===== config.mk =====
export PLATFORM = ihp-sg13g2
export DESIGN_NAME = alu_issue_ctrl_flat
export DESIGN_NICKNAME = d
export VERILOG_FILES = /design/src/rtl/alu_issue_ctrl_pkg.sv /design/src/rtl/alu_issue_ctrl_if.sv /design/src/rtl/alu_issue_ctrl_cmd_fifo.sv /design/src/rtl/alu_issue_ctrl.sv /design/src/flat_wrapper.sv
export SDC_FILE = /design/constraint.sdc
export NUM_CORES = 1
export LEC_CHECK = 0
export BUFFER_PORTS_ARGS = -buffer_cell sg13g2_buf_2
export CORE_MARGIN = 25
export CORE_UTILIZATION = 57
export DETAILED_ROUTE_END_ITERATION = 12
export GPL_TIMING_DRIVEN = 0
export PLACE_DENSITY = 0.9
export SETUP_SLACK_MARGIN = 0.3
export SLEW_MARGIN = 10
export SYNTH_ARGS = -nofsm -noshare
export SYNTH_HDL_FRONTEND = slang
export SYNTH_SLANG_ARGS = --single-unit

===== constraint.sdc =====
create_clock -name clk -period 1.2 [get_ports clk]
set_input_delay 0 -clock clk [delete_from_list [all_inputs] [get_ports clk]]
set_output_delay 0 -clock clk [all_outputs]
set_load 0.03 [all_outputs]

===== src/rtl/alu_issue_ctrl_pkg.sv =====
// rtl/alu_issue_ctrl_pkg.sv - shared types and constants for the ALU issue controller
// Contents: alu_op_e opcodes, alu_cmd_t queued command, issue_state_e FSM states,
// operand/result/tag widths.
package alu_pkg;

  localparam int ALU_OPND_W = 4;
  localparam int ALU_RES_W  = 6;
  localparam int ALU_SEL_W  = 3;
  // Tag width stored in the command queue; the top-level TAG_W must match it.
  localparam int ALU_TAG_W  = 2;

  typedef enum logic [ALU_SEL_W-1:0] {
    ADD  = 3'd0,
    OR   = 3'd1,
    AND  = 3'd2,
    XOR  = 3'd3,
    XNOR = 3'd4,
    NAND = 3'd5,
    NOR  = 3'd6,
    SUB  = 3'd7
  } alu_op_e;

  typedef struct packed {
    logic [ALU_OPND_W-1:0] a;
    logic [ALU_OPND_W-1:0] b;
    alu_op_e               sel;
    logic [ALU_TAG_W-1:0]  tag;
  } alu_cmd_t;

  typedef enum logic [1:0] {
    IDLE  = 2'd0,
    DRIVE = 2'd1,
    CAPT  = 2'd2,
    HOLD  = 2'd3
  } issue_state_e;

endpackage


===== src/rtl/alu_issue_ctrl_if.sv =====
// rtl/alu_issue_ctrl_if.sv - command, ALU-side and result signals of the issue controller
// slave (controller view):  in_* command in, in_ready out; alu_a/b/sel out, alu_result in;
//                           out_valid/result/tag/sel out, out_ready in; count out.
// master (environment view): the same signals with opposite directions.
interface alu_issue_ctrl_if #(
  parameter int TAG_W = 2,
  parameter int DEPTH = 4
);
  logic                       in_valid;
  logic                       in_ready;
  logic [3:0]                 in_a;
  logic [3:0]                 in_b;
  logic [2:0]                 in_sel;
  logic [TAG_W-1:0]           in_tag;
  logic [3:0]                 alu_a;
  logic [3:0]                 alu_b;
  logic [2:0]                 alu_sel;
  logic [5:0]                 alu_result;
  logic                       out_valid;
  logic                       out_ready;
  logic [5:0]                 out_result;
  logic [TAG_W-1:0]           out_tag;
  logic [2:0]                 out_sel;
  logic [$clog2(DEPTH+1)-1:0] count;

  modport slave (
    input  in_valid, in_a, in_b, in_sel, in_tag, alu_result, out_ready,
    output in_ready, alu_a, alu_b, alu_sel, out_valid, out_result, out_tag, out_sel, count
  );

  modport master (
    output in_valid, in_a, in_b, in_sel, in_tag, alu_result, out_ready,
    input  in_ready, alu_a, alu_b, alu_sel, out_valid, out_result, out_tag, out_sel, count
  );
endinterface


===== src/rtl/alu_issue_ctrl_cmd_fifo.sv =====
// rtl/alu_issue_ctrl_cmd_fifo.sv - synchronous command FIFO for the ALU issue controller
// Ports: clk, rst (sync active-high); push/push_cmd write; pop advances head;
// head is the oldest entry; full/empty/count from registered occupancy.
module alu_cmd_fifo
  import alu_pkg::*;
#(
  parameter int DEPTH = 4
) (
  input  logic                       clk,
  input  logic                       rst,
  input  logic                       push,
  input  alu_cmd_t                   push_cmd,
  input  logic                       pop,
  output alu_cmd_t                   head,
  output logic                       full,
  output logic                       empty,
  output logic [$clog2(DEPTH+1)-1:0] count
);
  localparam int AW = $clog2(DEPTH);
  localparam int CW = $clog2(DEPTH+1);

  alu_cmd_t        mem [DEPTH];
  logic [AW-1:0]   wptr;
  logic [AW-1:0]   rptr;

  assign full  = (count == CW'(DEPTH));
  assign empty = (count == '0);
  assign head  = mem[rptr];

  // Storage carries no reset; only pointers and occupancy define validity.
  always_ff @(posedge clk) begin
    if (push) begin
      mem[wptr] <= push_cmd;
    end
  end

  // DEPTH is a power of two, so pointers wrap by natural overflow.
  always_ff @(posedge clk) begin
    if (rst) begin
      wptr  <= '0;
      rptr  <= '0;
      count <= '0;
    end else begin
      if (push) wptr <= wptr + AW'(1);
      if (pop)  rptr <= rptr + AW'(1);
      case ({push, pop})
        2'b10:   count <= count + CW'(1);
        2'b01:   count <= count - CW'(1);
        default: count <= count;
      endcase
    end
  end
endmodule


===== src/rtl/alu_issue_ctrl.sv =====
// rtl/alu_issue_ctrl.sv - queues ALU commands, issues one at a time, returns tagged results
// Ports: clk, rst (sync active-high); bus (alu_issue_ctrl_if.slave) carrying the
// command stream, the registered-ALU operand/result path and the result stream.
module alu_issue_ctrl
  import alu_pkg::*;
#(
  parameter int DEPTH = 4,
  parameter int TAG_W = ALU_TAG_W
) (
  input logic             clk,
  input logic             rst,
  alu_issue_ctrl_if.slave bus
);
  localparam int CW = $clog2(DEPTH+1);

  issue_state_e         state;
  issue_state_e         state_nxt;
  alu_cmd_t             push_cmd;
  alu_cmd_t             head;
  logic                 push;
  logic                 pop;
  logic                 full;
  logic                 empty;
  logic [CW-1:0]        fifo_count;
  logic [TAG_W-1:0]     pend_tag;
  alu_op_e              pend_sel;

  assign push_cmd = '{a: bus.in_a, b: bus.in_b, sel: alu_op_e'(bus.in_sel), tag: bus.in_tag};

  // Readiness comes from registered occupancy only: a full queue refuses a
  // push even in a cycle where the FSM pops.
  assign bus.in_ready = !full;
  assign push         = bus.in_valid && !full;
  assign bus.count    = fifo_count;

  alu_cmd_fifo #(.DEPTH(DEPTH)) u_fifo (
    .clk      (clk),
    .rst      (rst),
    .push     (push),
    .push_cmd (push_cmd),
    .pop      (pop),
    .head     (head),
    .full     (full),
    .empty    (empty),
    .count    (fifo_count)
  );

  always_ff @(posedge clk) begin
    if (rst) state <= IDLE;
    else     state <= state_nxt;
  end

  // HOLD chains straight into DRIVE on a handshake so back-to-back commands
  // cost three cycles each instead of four.
  always_comb begin
    state_nxt = state;
    pop       = 1'b0;
    case (state)
      IDLE: begin
        if (!empty) begin
          pop       = 1'b1;
          state_nxt = DRIVE;
        end
      end
      DRIVE: state_nxt = CAPT;
      CAPT:  state_nxt = HOLD;
      HOLD: begin
        if (bus.out_ready) begin
          if (!empty) begin
            pop       = 1'b1;
            state_nxt = DRIVE;
          end else begin
            state_nxt = IDLE;
          end
        end
      end
      default: state_nxt = IDLE;
    endcase
  end

  // Operands change only on a pop; the ALU output is sampled only in CAPT,
  // two edges after the operands were loaded.
  always_ff @(posedge clk) begin
    if (rst) begin
      bus.alu_a      <= '0;
      bus.alu_b      <= '0;
      bus.alu_sel    <= '0;
      pend_tag       <= '0;
      pend_sel       <= ADD;
      bus.out_valid  <= 1'b0;
      bus.out_result <= '0;
      bus.out_tag    <= '0;
      bus.out_sel    <= '0;
    end else begin
      if (pop) begin
        bus.alu_a   <= head.a;
        bus.alu_b   <= head.b;
        bus.alu_sel <= head.sel;
        pend_tag    <= head.tag;
        pend_sel    <= head.sel;
      end
      if (state == CAPT) begin
        bus.out_result <= bus.alu_result;
        bus.out_tag    <= pend_tag;
        bus.out_sel    <= pend_sel;
        bus.out_valid  <= 1'b1;
      end else if (state == HOLD && bus.out_ready) begin
        bus.out_valid  <= 1'b0;
      end
    end
  end
endmodule


===== src/flat_wrapper.sv =====
// flat-port wrapper written by rule: the top's interface ports become plain ports
module alu_issue_ctrl_flat import alu_pkg::*;
#(
  parameter int DEPTH = 4,
  parameter int TAG_W = ALU_TAG_W
)
  (clk, rst, bus_in_valid, bus_in_a, bus_in_b, bus_in_sel, bus_in_tag, bus_alu_result, bus_out_ready, bus_in_ready, bus_alu_a, bus_alu_b, bus_alu_sel, bus_out_valid, bus_out_result, bus_out_tag, bus_out_sel, bus_count);
  alu_issue_ctrl_if #(.TAG_W(TAG_W), .DEPTH(DEPTH)) bus_i ();
  input logic clk;
  input logic rst;
  input wire logic [$bits(bus_i.in_valid)-1:0] bus_in_valid;
  input wire logic [$bits(bus_i.in_a)-1:0] bus_in_a;
  input wire logic [$bits(bus_i.in_b)-1:0] bus_in_b;
  input wire logic [$bits(bus_i.in_sel)-1:0] bus_in_sel;
  input wire logic [$bits(bus_i.in_tag)-1:0] bus_in_tag;
  input wire logic [$bits(bus_i.alu_result)-1:0] bus_alu_result;
  input wire logic [$bits(bus_i.out_ready)-1:0] bus_out_ready;
  output wire logic [$bits(bus_i.in_ready)-1:0] bus_in_ready;
  output wire logic [$bits(bus_i.alu_a)-1:0] bus_alu_a;
  output wire logic [$bits(bus_i.alu_b)-1:0] bus_alu_b;
  output wire logic [$bits(bus_i.alu_sel)-1:0] bus_alu_sel;
  output wire logic [$bits(bus_i.out_valid)-1:0] bus_out_valid;
  output wire logic [$bits(bus_i.out_result)-1:0] bus_out_result;
  output wire logic [$bits(bus_i.out_tag)-1:0] bus_out_tag;
  output wire logic [$bits(bus_i.out_sel)-1:0] bus_out_sel;
  output wire logic [$bits(bus_i.count)-1:0] bus_count;
  assign bus_i.in_valid = bus_in_valid;
  assign bus_i.in_a = bus_in_a;
  assign bus_i.in_b = bus_in_b;
  assign bus_i.in_sel = bus_in_sel;
  assign bus_i.in_tag = bus_in_tag;
  assign bus_i.alu_result = bus_alu_result;
  assign bus_i.out_ready = bus_out_ready;
  assign bus_in_ready = bus_i.in_ready;
  assign bus_alu_a = bus_i.alu_a;
  assign bus_alu_b = bus_i.alu_b;
  assign bus_alu_sel = bus_i.alu_sel;
  assign bus_out_valid = bus_i.out_valid;
  assign bus_out_result = bus_i.out_result;
  assign bus_out_tag = bus_i.out_tag;
  assign bus_out_sel = bus_i.out_sel;
  assign bus_count = bus_i.count;
  alu_issue_ctrl #(.DEPTH(DEPTH), .TAG_W(TAG_W)) u_core (.clk(clk), .rst(rst), .bus(bus_i));
endmodule

==> qor.csv, run 1 <==
stage,metric,value,unit
yosys,Yosys reg bits,86,
grt,GRT Total Usage,8.66,%
clock_network,Clock Latency Late Sink,0.34,ns
power,peak supply drop,5.94,mV
clock_network,clk slew on worst S/H paths,0.04,ns
routing,total number of vias,3383,
yosys,Synth Instances,310,
setup_path,R2R Path End,u_core.u_fifo.mem[3][2],
yosys,sequential share of the synthesized area,59.3,%
final_layout,fin nets,571,
setup_path,slowest CP cell,dfrbpq_2,
worst_hold_path,kind of path behind the tightest hold check,in -> reg,
routing,post-DR wirelength/cell,33.0,µm
setup_path,crit path launch type,flip-flop,
status,failing checks,"fanout limit, setup timing",
floorplan,Die Wd,162,µm
final_layout,share of layout cells above drive strength 1,34.6,%
setup_path,R2R Setup Slk,-0.03,ns
worst_hold_path,worst hold stages,5,
yosys,post-synthesis cell type count,30,
place,IO buf count,48,
yosys,synth warn,1,
clock_network,total CTS buffers,17,
floorplan,I/O Pins,50,
floorplan,Rows,29,
final_layout,Post-Layout Cell Count,561,
final_layout,filler cell count,308,
routing,antenna-violating nets left,0,
sta,worst slew pin tran,0.282,ns
place,GPL Wtd Cong,0.549,
routing,Post-Route WL,18500,µm
routing,routed via count divided by cell count,6.03,
routing,Residual DRC,0,
setup_path,Worst Setup SP,u_core.u_fifo.count[0],
yosys,"Cell Area, Synth",0.00710,mm²
grt,initial antenna violation count,0,
sta,Final Slew Violations,0,
grt,first-pass GRT wire length,24600,µm
sta,clock skew,0.00685,ns
floorplan,die height,162,µm
place,placed cells,458,
clock_network,Sink Count,86,
floorplan,Die Footprint,0.0261,mm²
setup_path,critical path's most frequent cell,buf_8,
sta,RSZ-0062 raised after global routing,yes,
final_layout,P&R area growth vs syn,47.2,%
sta,max-fanout violation count,1,
setup_path,Crit Path Max Fanout,8,
worst_hold_path,"Endpoint, Worst Hold",u_core.u_fifo.count[1],
floorplan,Initial Utilization,58.4,%
status,outcome,"complete, but fails checks",
sta,Final period util,103,%
sta,fmax,813,MHz
sta,Slew HR,88.8,%
setup_path,CP Class,reg -> reg,
clock_network,H-Tree Depth,4,
clock_network,TritonCTS clock tree,done,
routing,Pre-Repair DR Iteration Count,4,
setup_path,Worst Reg-to-Reg Cells,10,
power,Lkg Pwr,223,nW
sta,Final Setup Violations,14,
setup_path,Worst Path Required,1.42,ns
grt,global route total overflow,0,
sta,Final min period,1.23,ns
sta,PnR worst setup slack,-0.0305,ns
final_layout,Inserted Diodes,0,
setup_path,Worst EP arrival,1.45,ns
setup_path,Worst Setup End Kind,flip-flop,
grt,vias in the first global route,3252,
setup_path,Reg-to-Reg Start,u_core.u_fifo.count[0],
clock_network,CTS max path bufs,2,
routing,Iter 0 DRT Violations,348,
clock_network,Root Buffer,buf_4,
setup_path,"slowest stage delay, CP",0.20,ns
sta,final hold vios,0,
grt,largest net degree at the start of global routing,17,
setup_path,crit-path cells,buf_8 -> buf_2 -> buf_8 -> nor2b_2 -> a21oi_2 -> nand3_1 -> buf_2 -> buf_8 -> buf_16 -> mux2_1,
yosys,syn avg cell area,22.9,µm²
worst_hold_path,hold wc startpoint,bus_in_valid,
floorplan,core area,0.0122,mm²
floorplan,# Taps,0,
place,HPWL Detailed,9840,µm
job,MaxCap Viol Count,0,
final_layout,fin util,86.0,%
power,P per Cell Area,843,mW/mm²
-- cell usage after synthesis (all sizes together) --
cell type | count | share of area [%]
a21o | 3 | 0.54
a21oi | 32 | 4.2
a221oi | 1 | 0.20
a22oi | 1 | 0.15
and2 | 1 | 0.13
and3 | 2 | 0.36
buf | 19 | 3.1
dfrbpq | 86 | 59
inv | 5 | 0.38
mux2 | 53 | 14
mux4 | 13 | 7.0
nand2 | 53 | 5.4
nand2b | 2 | 0.26
nand3 | 4 | 0.51
nand3b | 1 | 0.18
nand4 | 1 | 0.15
nor2 | 11 | 1.1
nor2b | 4 | 0.51
nor3 | 7 | 1.2
nor4 | 2 | 0.31
o21ai | 5 | 0.64
or2 | 1 | 0.13
tiehi | 1 | 0.10
xnor2 | 2 | 0.41
-- critical path: cells and delay by family, from the launching register on --
kind	cells	cell delay, ns
AND/OR/NAND/NOR	2	0.16
AO/OA/AOI/OAI	1	0.11
buffers and inverters	6	0.50
multiplexers	1	0.14
flip-flops	1	0.20
-- repair_timing --
item                                   in CTS  in global routing
setup buffers                              36                 14
hold buffers                               20                  1
endpoints found under the hold margin      61                  4
setup endpoints to repair                  83                 85
gates resized for setup                    85                 64
pin swaps                                  17                 29
-- cells by family after synthesis --
logic type             count (synthesis)  synth area share (%)
AND/OR/NAND/NOR                       89                  10.3
flip-flops                            86                  59.3
multiplexers                          66                  20.7
AO/OA/AOI/OAI                         42                  5.70
buffers and inverters                 24                  3.45
XOR/XNOR                               2                 0.409
other                                  1                 0.102
-- state kept, by name, indices dropped and copies added, names as in the netlist, 3 cells and up --
signal / cells
u_core.bus.out_result: 6
u_core.u_fifo.count: 3
u_core.u_fifo.mem: 52
u_core.bus.alu_a: 4
u_core.bus.out_sel: 3
u_core.pend_sel: 3
u_core.bus.alu_b: 4
-- power breakdown --
group | switching [mW] | internal [mW]
Sequential | 0.308 | 4.73
Combinational | 0.804 | 1.11
Clock | 0.779 | 1.08
Total | 1.89 | 6.92
-- through the flow --
| stage | total power [mW] | instance area [µm²] | hold slack [ns] | TNS [ns] | setup WS, ns |
|---|---|---|---|---|---|
| finish | 8.81 | 10500 | 0.0808 | -0.270 | -0.0305 |
| global route | 9.10 | 10500 | 0.0750 | -1.96 | -0.0774 |
| CTS | 8.47 | 9980 | -0.120 | 0 | 0.0160 |
| detailed placement | 6.25 | 8290 | 0.181 | -14.66 | -0.454 |
| global placement | 6.15 | 8180 | 0.174 | 0 | 0.00601 |
| floorplan | 5.87 | 7740 | 0.106 | 0 | 0.0977 |
-- area by class of cell --
class / instances / area (µm²) / area share (%)
Sequential cell: 86 / 4220 / 40.4
Inverter: 5 / 29.0 / 0.278
Timing Repair Buffer: 134 / 1820 / 17.4
Clock inverter: 10 / 54.4 / 0.521
Tie cell: 86 / 624 / 5.97
Buffer: 19 / 374 / 3.58
Clock buffer: 22 / 428 / 4.10
Multi-Input combinational cell: 199 / 2900 / 27.7
-- how the worst max path moves through the flow --
stage	slack, ns	end
after floorplan	0.1	u_core.u_fifo.mem[0][10]
after global placement	0.006	u_core.u_fifo.mem[0][10]
after detailed placement	-0.45	u_core.u_fifo.mem[1][10]
after CTS	0.02	u_core.u_fifo.mem[2][10]
after global routing	-0.08	u_core.u_fifo.wptr[1]
final	-0.03	u_core.u_fifo.mem[3][2]
-- placed cells by master (no fill, tap or decap), types with 4 or more instances in the layout --
cell type       n
nor2_1         11
mux4_1         13
mux2_2          9
buf_4           4
buf_8          39
nor3_2          6
a21oi_1         7
nand3_1         4
mux2_1         44
nand2_1        25
o21ai_1         5
buf_16         10
inv_1          14
buf_2          63
dfrbpq_2        6
buf_1          38
nand2_2        28
tiehi          86
dlygate4sd3_1  21
a21oi_2        25
dfrbpq_1       80
-- per-layer routing --
metal	routed length, µm	track usage, %	vias to the layer above
Metal3	6810	11.7	174
Metal1	-	-	1582
Metal5	12	0	-
Metal4	1560	0.555	3
Metal2	10100	23.8	1624
Power figures use the tool's default switching activity.
==> inputs of run 2 (changes only) <==
--- a/config.mk
+++ b/config.mk
@@ -7,12 +7,14 @@
 export LEC_CHECK = 0
 export BUFFER_PORTS_ARGS = -buffer_cell sg13g2_buf_2
 export CORE_MARGIN = 25
-export CORE_UTILIZATION = 57
+export CORE_UTILIZATION = 58
 export DETAILED_ROUTE_END_ITERATION = 12
-export GPL_TIMING_DRIVEN = 0
-export PLACE_DENSITY = 0.9
+export GPL_TIMING_DRIVEN = 1
+export PLACE_DENSITY = 0.91
+export RECOVER_POWER = 100
 export SETUP_SLACK_MARGIN = 0.3
 export SLEW_MARGIN = 10
 export SYNTH_ARGS = -nofsm -noshare
 export SYNTH_HDL_FRONTEND = slang
+export SYNTH_HIERARCHICAL = 1
 export SYNTH_SLANG_ARGS = --single-unit
==> qor.csv, run 2 <==
stage,metric,value,unit,change
place,GPL Wtd Cong,0.538,,-2.0%
routing,Pre-Repair DR Iteration Count,4,,unchanged
worst_hold_path,worst hold stages,6,,+1
clock_network,Root Buffer,buf_4,,
sta,Final period util,99.4,%,-3.1 points
setup_path,Worst Reg-to-Reg Cells,8,,-2
clock_network,clk slew on worst S/H paths,0.04,ns,about the same
floorplan,Die Footprint,0.0262,mm²,+0.38%
floorplan,core area,0.0122,mm²,+0.43%
final_layout,Largest Register,u_core/u_fifo/mem,,
final_layout,share of layout cells above drive strength 1,18.2,%,-16 points
sta,fmax,838,MHz,+3.1%
grt,initial antenna violation count,0,,unchanged
worst_hold_path,kind of path behind the tightest hold check,in -> reg,,
setup_path,Crit Path Max Fanout,7,,-1
floorplan,die height,162,µm,+0.19%
grt,global route total overflow,0,,unchanged
grt,first-pass GRT wire length,21100,µm,-14%
final_layout,filler cell count,396,,+29%
yosys,"Cell Area, Synth",0.00727,mm²,+2.3%
yosys,Yosys reg bits,88,,+2.3%
setup_path,Worst Path Required,1.41,ns,about the same
power,P per Cell Area,1200,mW/mm²,+43%
power,total chip power,11.8,mW,+34%
final_layout,Inserted Diodes,0,,unchanged
clock_network,Sink Count,88,,+2.3%
routing,Iter 0 DRT Violations,202,,-42%
yosys,most frequent cell after synthesis,dfrbpq_1,,
setup_path,Worst Setup End Kind,flip-flop,,
clock_network,H-Tree Depth,4,,unchanged
setup_path,Reg-to-Reg Start,u_core/u_fifo/count[1],,
final_layout,fin nets,549,,-3.9%
yosys,post-synthesis cell type count,30,,unchanged
status,failing checks,fanout limit,,
power,Lkg Pwr,240,nW,+7.6%
setup_path,crit path launch type,flip-flop,,
clock_network,CTS max path bufs,2,,unchanged
routing,post-DR wirelength/cell,27.4,µm,-17%
routing,total number of vias,2919,,-14%
yosys,sequential share of the synthesized area,59.3,%,about the same
routing,Residual DRC,0,,unchanged
sta,Slew HR,92.5,%,+3.8 points
power,peak supply drop,12.4,mV,+110%
place,IO buf count,49,,+2.1%
floorplan,# Taps,0,,unchanged
routing,antenna-violating nets left,0,,unchanged
setup_path,R2R Path End,u_core/u_fifo/mem[3][8],,
yosys,Synth Instances,295,,-4.8%
place,HPWL Detailed,9130,µm,-7.2%
yosys,synth cell count leaders,"88 x dfrbpq_1, 61 x mux2_1, 32 x nor2b_1, 25 x nand2_1, 14 x nor2_1",,
yosys,syn avg cell area,24.6,µm²,+7.5%
job,MaxCap Viol Count,0,,unchanged
final_layout,"commonest non-fill, non-tap cells in the layout","88 x tiehi, 83 x dfrbpq_1, 74 x buf_1",,
clock_network,total CTS buffers,17,,unchanged
yosys,Synth Flop Type,dfrbpq_1,,
sta,Final Slew Violations,0,,unchanged
worst_hold_path,hold wc startpoint,bus_in_valid,,
sta,max-fanout violation count,1,,unchanged
yosys,synth warn,5,,+4
floorplan,I/O Pins,50,,unchanged
floorplan,Initial Utilization,59.5,%,+1.1 points
grt,vias in the first global route,2979,,-8.4%
floorplan,Die Wd,162,µm,+0.19%
setup_path,CP Class,reg -> reg,,
yosys,Synth area leaders,"dfrbpq_1 59%, mux2_1 15%, mux4_1 6.8%",,
sta,Final Setup Violations,0,,-14
final_layout,P&R area growth vs syn,35.3,%,
routing,Post-Route WL,14800,µm,-20%
sta,final hold vios,0,,unchanged
sta,Setup TNS Final,0,ns,+0.270 ns
grt,largest net degree at the start of global routing,17,,unchanged
sta,RSZ-0062 raised after global routing,yes,,
setup_path,Worst EP arrival,1.40,ns,-0.05 ns
floorplan,Rows,29,,unchanged
final_layout,"commonest non-fill, non-tap cell in the layout",tiehi,,
final_layout,biggest regs,"u_core/u_fifo/mem x52, u_core/bus.out_result x6",,
yosys,cell taking the most area after synthesis,dfrbpq_1,,
clock_network,TritonCTS clock tree,done,,
sta,worst slew pin tran,0.187,ns,-0.0942 ns
sta,clock skew,0.00460,ns,-0.00224 ns
clock_network,Clock Latency Late Sink,0.33,ns,about the same
final_layout,Largest register FFs,52,,unchanged
grt,GRT Total Usage,7.26,%,-1.4 points
worst_hold_path,"Endpoint, Worst Hold",u_core/u_fifo/mem[0][4],,
sta,Final min period,1.19,ns,-0.0372 ns
final_layout,fin util,80.6,%,-5.4 points
status,outcome,"complete, but fails checks",,
setup_path,R2R Setup Slk,0.007,ns,+0.04 ns
routing,routed via count divided by cell count,5.42,,-10%
yosys,Synth top area share,59.3,%,about the same
==> run 2: cell count changes after synthesis, moves of 4 or more <==
cell,change
a21oi_1,-19
mux2_1,+17
nor2b_1,+28
nand2_1,-28
inv_1,-4
o21ai_1,-4
==> run 2: worst max path at each step <==
stage,from,end,slack [ns],cells past startpoint
2_1_floorplan,u_core/u_fifo/count[1],u_core/u_fifo/mem[0][10],0.05,8
3_3_place_gp,u_core/u_fifo/count[1],u_core/u_fifo/count[1],0.08,7
3_5_place_dp,u_core/u_fifo/count[1],u_core/u_fifo/mem[1][4],0.02,7
4_1_cts,u_core/u_fifo/count[1],u_core/u_fifo/mem[1][2],0.12,7
5_1_grt,u_core/u_fifo/count[1],u_core/u_fifo/mem[3][8],-0.07,8
6_report,u_core/u_fifo/count[1],u_core/u_fifo/mem[3][8],0.007,8
==> run 2: final cells by class <==
class | instances | area, µm² | share of cell area, %
Timing Repair Buffer | 144 | 1670 | 17.0
Clock buffer | 24 | 443 | 4.50
Tie cell | 88 | 639 | 6.49
Clock inverter | 8 | 43.5 | 0.443
Inverter | 2 | 18.1 | 0.185
Sequential cell | 88 | 4320 | 43.9
Multi-Input combinational cell | 185 | 2700 | 27.4
==> run 2: metrics by stage <==
step	hold WS, ns	setup slack (ns)	instance area [µm²]	cells
global route	0.185	-0.0669	9830	539
finish	0.187	0.00672	9830	539
CTS	-0.108	0.115	9640	530
global placement	0.170	0.0785	8370	443
floorplan	0.106	0.0547	7950	381
detailed placement	0.181	0.0245	8370	443
==> run 2: logic make-up (layout without fill, tap and decap cells) <==
kind of cell / Yosys count / after routing / share of synthesized area, %
mux: 81 / 81 / 24.0
xor+xnor: 6 / 6 / 1.20
compound gates: 15 / 15 / 1.97
flops: 88 / 88 / 59.3
simple gates: 83 / 83 / 9.61
other cells: 2 / 88 / 0.200
buf+inv: 20 / 178 / 3.72
==> run 2: worst max-delay path, cell delays in order, from the launching register on <==
cell,delay (ns)
dfrbpq_2,0.20
nor2_2,0.04
and2_1,0.09
nor2b_2,0.16
nand3_1,0.15
buf_4,0.13
buf_8,0.08
buf_16,0.08
mux2_1,0.14
==> run 2: where the power goes <==
group | switching, mW | internal [mW] | total (mW)
logic | 1.51 | 2.22 | 3.73
registers | 0.519 | 5.71 | 6.23
clock network | 0.783 | 1.09 | 1.87
total | 2.82 | 9.02 | 11.8
==> run 2: repair_timing <==
| action | CTS | global route |
|---|---|---|
| setup buffers | 35 | 8 |
| endpoints found under the setup margin | 73 | 88 |
| gates resized for setup | 30 | 26 |
| pin swaps | 10 | 12 |
| endpoints found under the hold margin | 66 | 4 |
| hold buffers | 20 | 1 |
| gates cloned | 0 | 0 |
==> run 2: per-layer routing <==
layer	vias to the layer above	share of wire (%)	wire, µm	global-route usage, %
Metal2	1345	56	8290	19.6
Metal1	1492	-	-	-
Metal3	80	39	5800	10.3
Metal4	2	4.5	660	0.259
Metal5	-	0.0068	1	0
==> inputs of run 3 (changes only) <==
--- a/config.mk
+++ b/config.mk
@@ -7,10 +7,10 @@
 export LEC_CHECK = 0
 export BUFFER_PORTS_ARGS = -buffer_cell sg13g2_buf_2
 export CORE_MARGIN = 25
-export CORE_UTILIZATION = 58
+export CORE_UTILIZATION = 40
 export DETAILED_ROUTE_END_ITERATION = 12
 export GPL_TIMING_DRIVEN = 1
-export PLACE_DENSITY = 0.91
+export PLACE_DENSITY = 0.69
 export RECOVER_POWER = 100
 export SETUP_SLACK_MARGIN = 0.3
 export SLEW_MARGIN = 10
==> qor.csv, run 3 (synthesized netlist as in run 2, its figures left out) <==
stage,metric,value,unit,change
status,outcome,"complete, but fails checks",,
status,failing checks,fanout limit,,
final_layout,Largest register FFs,52,,unchanged
setup_path,CP Class,reg -> reg,,
setup_path,Critical Path Sink,u_core/u_fifo/count[1],,
final_layout,share of layout cells above drive strength 1,16.6,%,-1.6 points
final_layout,fin util,54.2,%,-26 points
setup_path,Worst Setup SP,u_core/u_fifo/count[0],,
power,Internal,8.97,mW,-0.59%
grt,vias in the first global route,2865,,-3.8%
clock_network,Root Buffer,buf_4,,
floorplan,# Taps,0,,unchanged
routing,post-DR wirelength/cell,23.6,µm,-14%
sta,Final Slew Violations,0,,unchanged
routing,Iter 0 DRT Violations,100,,-50%
routing,antenna-violating nets left,0,,unchanged
setup_path,Worst EP arrival,1.36,ns,-0.04 ns
final_layout,P&R area growth vs syn,32.1,%,
sta,hold slack,0.0259,ns,-0.161 ns
power,peak supply drop,17.1,mV,+38%
sta,Final period util,94.6,%,-4.9 points
floorplan,core area,0.0177,mm²,+45%
grt,first-pass GRT wire length,19100,µm,-9.5%
place,placed cells,438,,-1.1%
routing,Residual DRC,0,,unchanged
grt,GRT Total Usage,5.02,%,-2.2 points
routing,Post-Route WL,12300,µm,-17%
clock_network,Clock Latency Late Sink,0.34,ns,about the same
setup_path,crit path launch type,flip-flop,,
power,P per Cell Area,1200,mW/mm²,-0.17%
final_layout,fin nets,528,,-3.8%
clock_network,TritonCTS clock tree,done,,
setup_path,R2R Path End,u_core/u_fifo/count[1],,
setup_path,Worst Setup End Kind,flip-flop,,
setup_path,crit-path cells,nor2_2 -> and2_2 -> nor2b_2 -> buf_2 -> buf_8 -> and2_1 -> mux2_1 -> mux2_1,,
grt,global route total overflow,0,,unchanged
sta,final hold vios,0,,unchanged
clock_network,H-Tree Depth,4,,unchanged
power,clock power share,16.3,%,+0.5 points
place,HPWL Detailed,8990,µm,-1.5%
power,Lkg Pwr,572,nW,+140%
setup_path,Worst Path Required,1.43,ns,+0.02 ns
sta,clock skew,0.00371,ns,-0.000892 ns
worst_hold_path,kind of path behind the tightest hold check,in -> reg,,
final_layout,biggest regs,"u_core/u_fifo/mem x52, u_core/bus.out_result x6",,
sta,Final Setup Violations,0,,unchanged
power,Comb power frac,30.3,%,-1.3 points
floorplan,Rows,35,,+21%
floorplan,I/O Pins,50,,unchanged
routing,Pre-Repair DR Iteration Count,4,,unchanged
grt,largest net degree at the start of global routing,17,,unchanged
clock_network,Sink Count,88,,unchanged
setup_path,Reg-to-Reg Start,u_core/u_fifo/count[0],,
sta,Final min period,1.13,ns,-0.0583 ns
floorplan,Die Wd,185,µm,+14%
floorplan,Initial Utilization,41.0,%,-19 points
final_layout,"commonest non-fill, non-tap cell in the layout",tiehi,,
clock_network,CTS max path bufs,2,,unchanged
power,total chip power,11.5,mW,-2.6%
routing,total number of vias,2602,,-11%
floorplan,Die Footprint,0.0341,mm²,+30%
final_layout,Largest Register,u_core/u_fifo/mem,,
clock_network,total CTS buffers,17,,unchanged
sta,fmax,881,MHz,+5.1%
power,Sw Share,22.2,%,-1.6 points
floorplan,die height,185,µm,+14%
power,NetSw,2.56,mW,-8.9%
power,Flop pwr share,53.4,%,+0.8 points
final_layout,Inserted Diodes,0,,unchanged
final_layout,filler cell count,954,,+140%
final_layout,Post-Layout Cell Count,518,,-3.9%
setup_path,slowest CP cell,dfrbpq_2,,
final_layout,"commonest non-fill, non-tap cells in the layout","88 x tiehi, 84 x dfrbpq_1, 63 x buf_1",,
job,MaxCap Viol Count,0,,unchanged
sta,Slew HR,92.2,%,-0.36 points
setup_path,"slowest stage delay, CP",0.20,ns,about the same
setup_path,Crit Path Max Fanout,5,,-2
place,GPL Wtd Cong,0.530,,-1.3%
sta,max-fanout violation count,1,,unchanged
setup_path,R2R Setup Slk,0.07,ns,+0.06 ns
routing,routed via count divided by cell count,5.02,,-7.2%
setup_path,Worst Reg-to-Reg Cells,8,,unchanged
place,IO buf count,49,,unchanged
grt,initial antenna violation count,0,,unchanged
sta,worst slew pin tran,0.196,ns,+0.00909 ns
clock_network,clk slew on worst S/H paths,0.04,ns,about the same
sta,RSZ-0062 raised after global routing,yes,,
setup_path,critical path's most frequent cell,mux2_1,,
[run 3: cell types whose count changed in the layout (fill, tap and decap cells not counted), sizes merged]
cell / change
buf: -21
[run 3: critical path, delay by kind of cell, from the launching register on]
family	cells	cell delay (ns)
buffers and inverters	2	0.20
and+or+nand+nor	4	0.35
muxes	2	0.27
DFF	1	0.20
[run 3: worst min-delay path by stage]
stage	from	slack, ns	depth (start not counted)	end
final	bus_in_valid	0.03	5	u_core/u_fifo/wptr[1]
after global routing	bus_in_valid	0.03	5	u_core/u_fifo/wptr[1]
after CTS	bus_in_valid	0.01	5	u_core/u_fifo/wptr[1]
after detailed placement	bus_alu_result[4]	0.18	3	u_core/bus.out_result[4]
after global placement	bus_alu_result[1]	0.17	3	u_core/bus.out_result[1]
after floorplan	bus_alu_result[0]	0.11	2	u_core/bus.out_result[0]
[run 3: layer usage]
layer / routed length [µm] / GRT usage, % / vias up / share of wire [%]
Metal1: - / - / 1450 / -
Metal2: 6890 / 12.7 / 1131 / 56
Metal5: 0 / 0 / - / 0
Metal4: 123 / 0.0795 / 0 / 1.0
Metal3: 5240 / 7.86 / 21 / 43
[run 3: metrics by stage]
| stage | cell area, µm² | setup TNS, ns | worst slack, ns |
|---|---|---|---|
| detailed placement | 8340 | -0.00103 | -0.00103 |
| global placement | 8340 | 0 | 0.0639 |
| finish | 9600 | 0 | 0.0650 |
| global route | 9600 | 0 | 0.00653 |
| CTS | 9480 | 0 | 0.108 |
| floorplan | 7950 | 0 | 0.0547 |
[run 3: power groups by stage]
stage / sequential, mW / combinational, mW / clock, mW
floorplan: 6.32 / 2.20 / 0
detailed placement: 6.24 / 3.01 / 0
global route: 6.27 / 3.76 / 2.03
global placement: 6.19 / 2.96 / 0
CTS: 6.20 / 3.30 / 1.91
finish: 6.16 / 3.49 / 1.87
[run 3: layout make-up]
type                    instances  area (µm²)  area share [%]
flip-flops and latches         88        4320            45.0
multi-input cells             185        2690            28.0
repair buffers                123        1450            15.1
tie cells                      88         639            6.65
clock buffers                  24         443            4.61
clock inverters                 8        43.5           0.454
inverters                       2        18.1           0.189
[run 3: repair_timing]
| item | 4_1_cts | 5_1_grt |
|---|---|---|
| resized for setup | 28 | 13 |
| setup buffers | 14 | 13 |
| setup endpoints to repair | 81 | 75 |
| hold buffers | 21 | 0 |
| endpoints found under the hold margin | 63 | 0 |
| pin swaps | 7 | 5 |
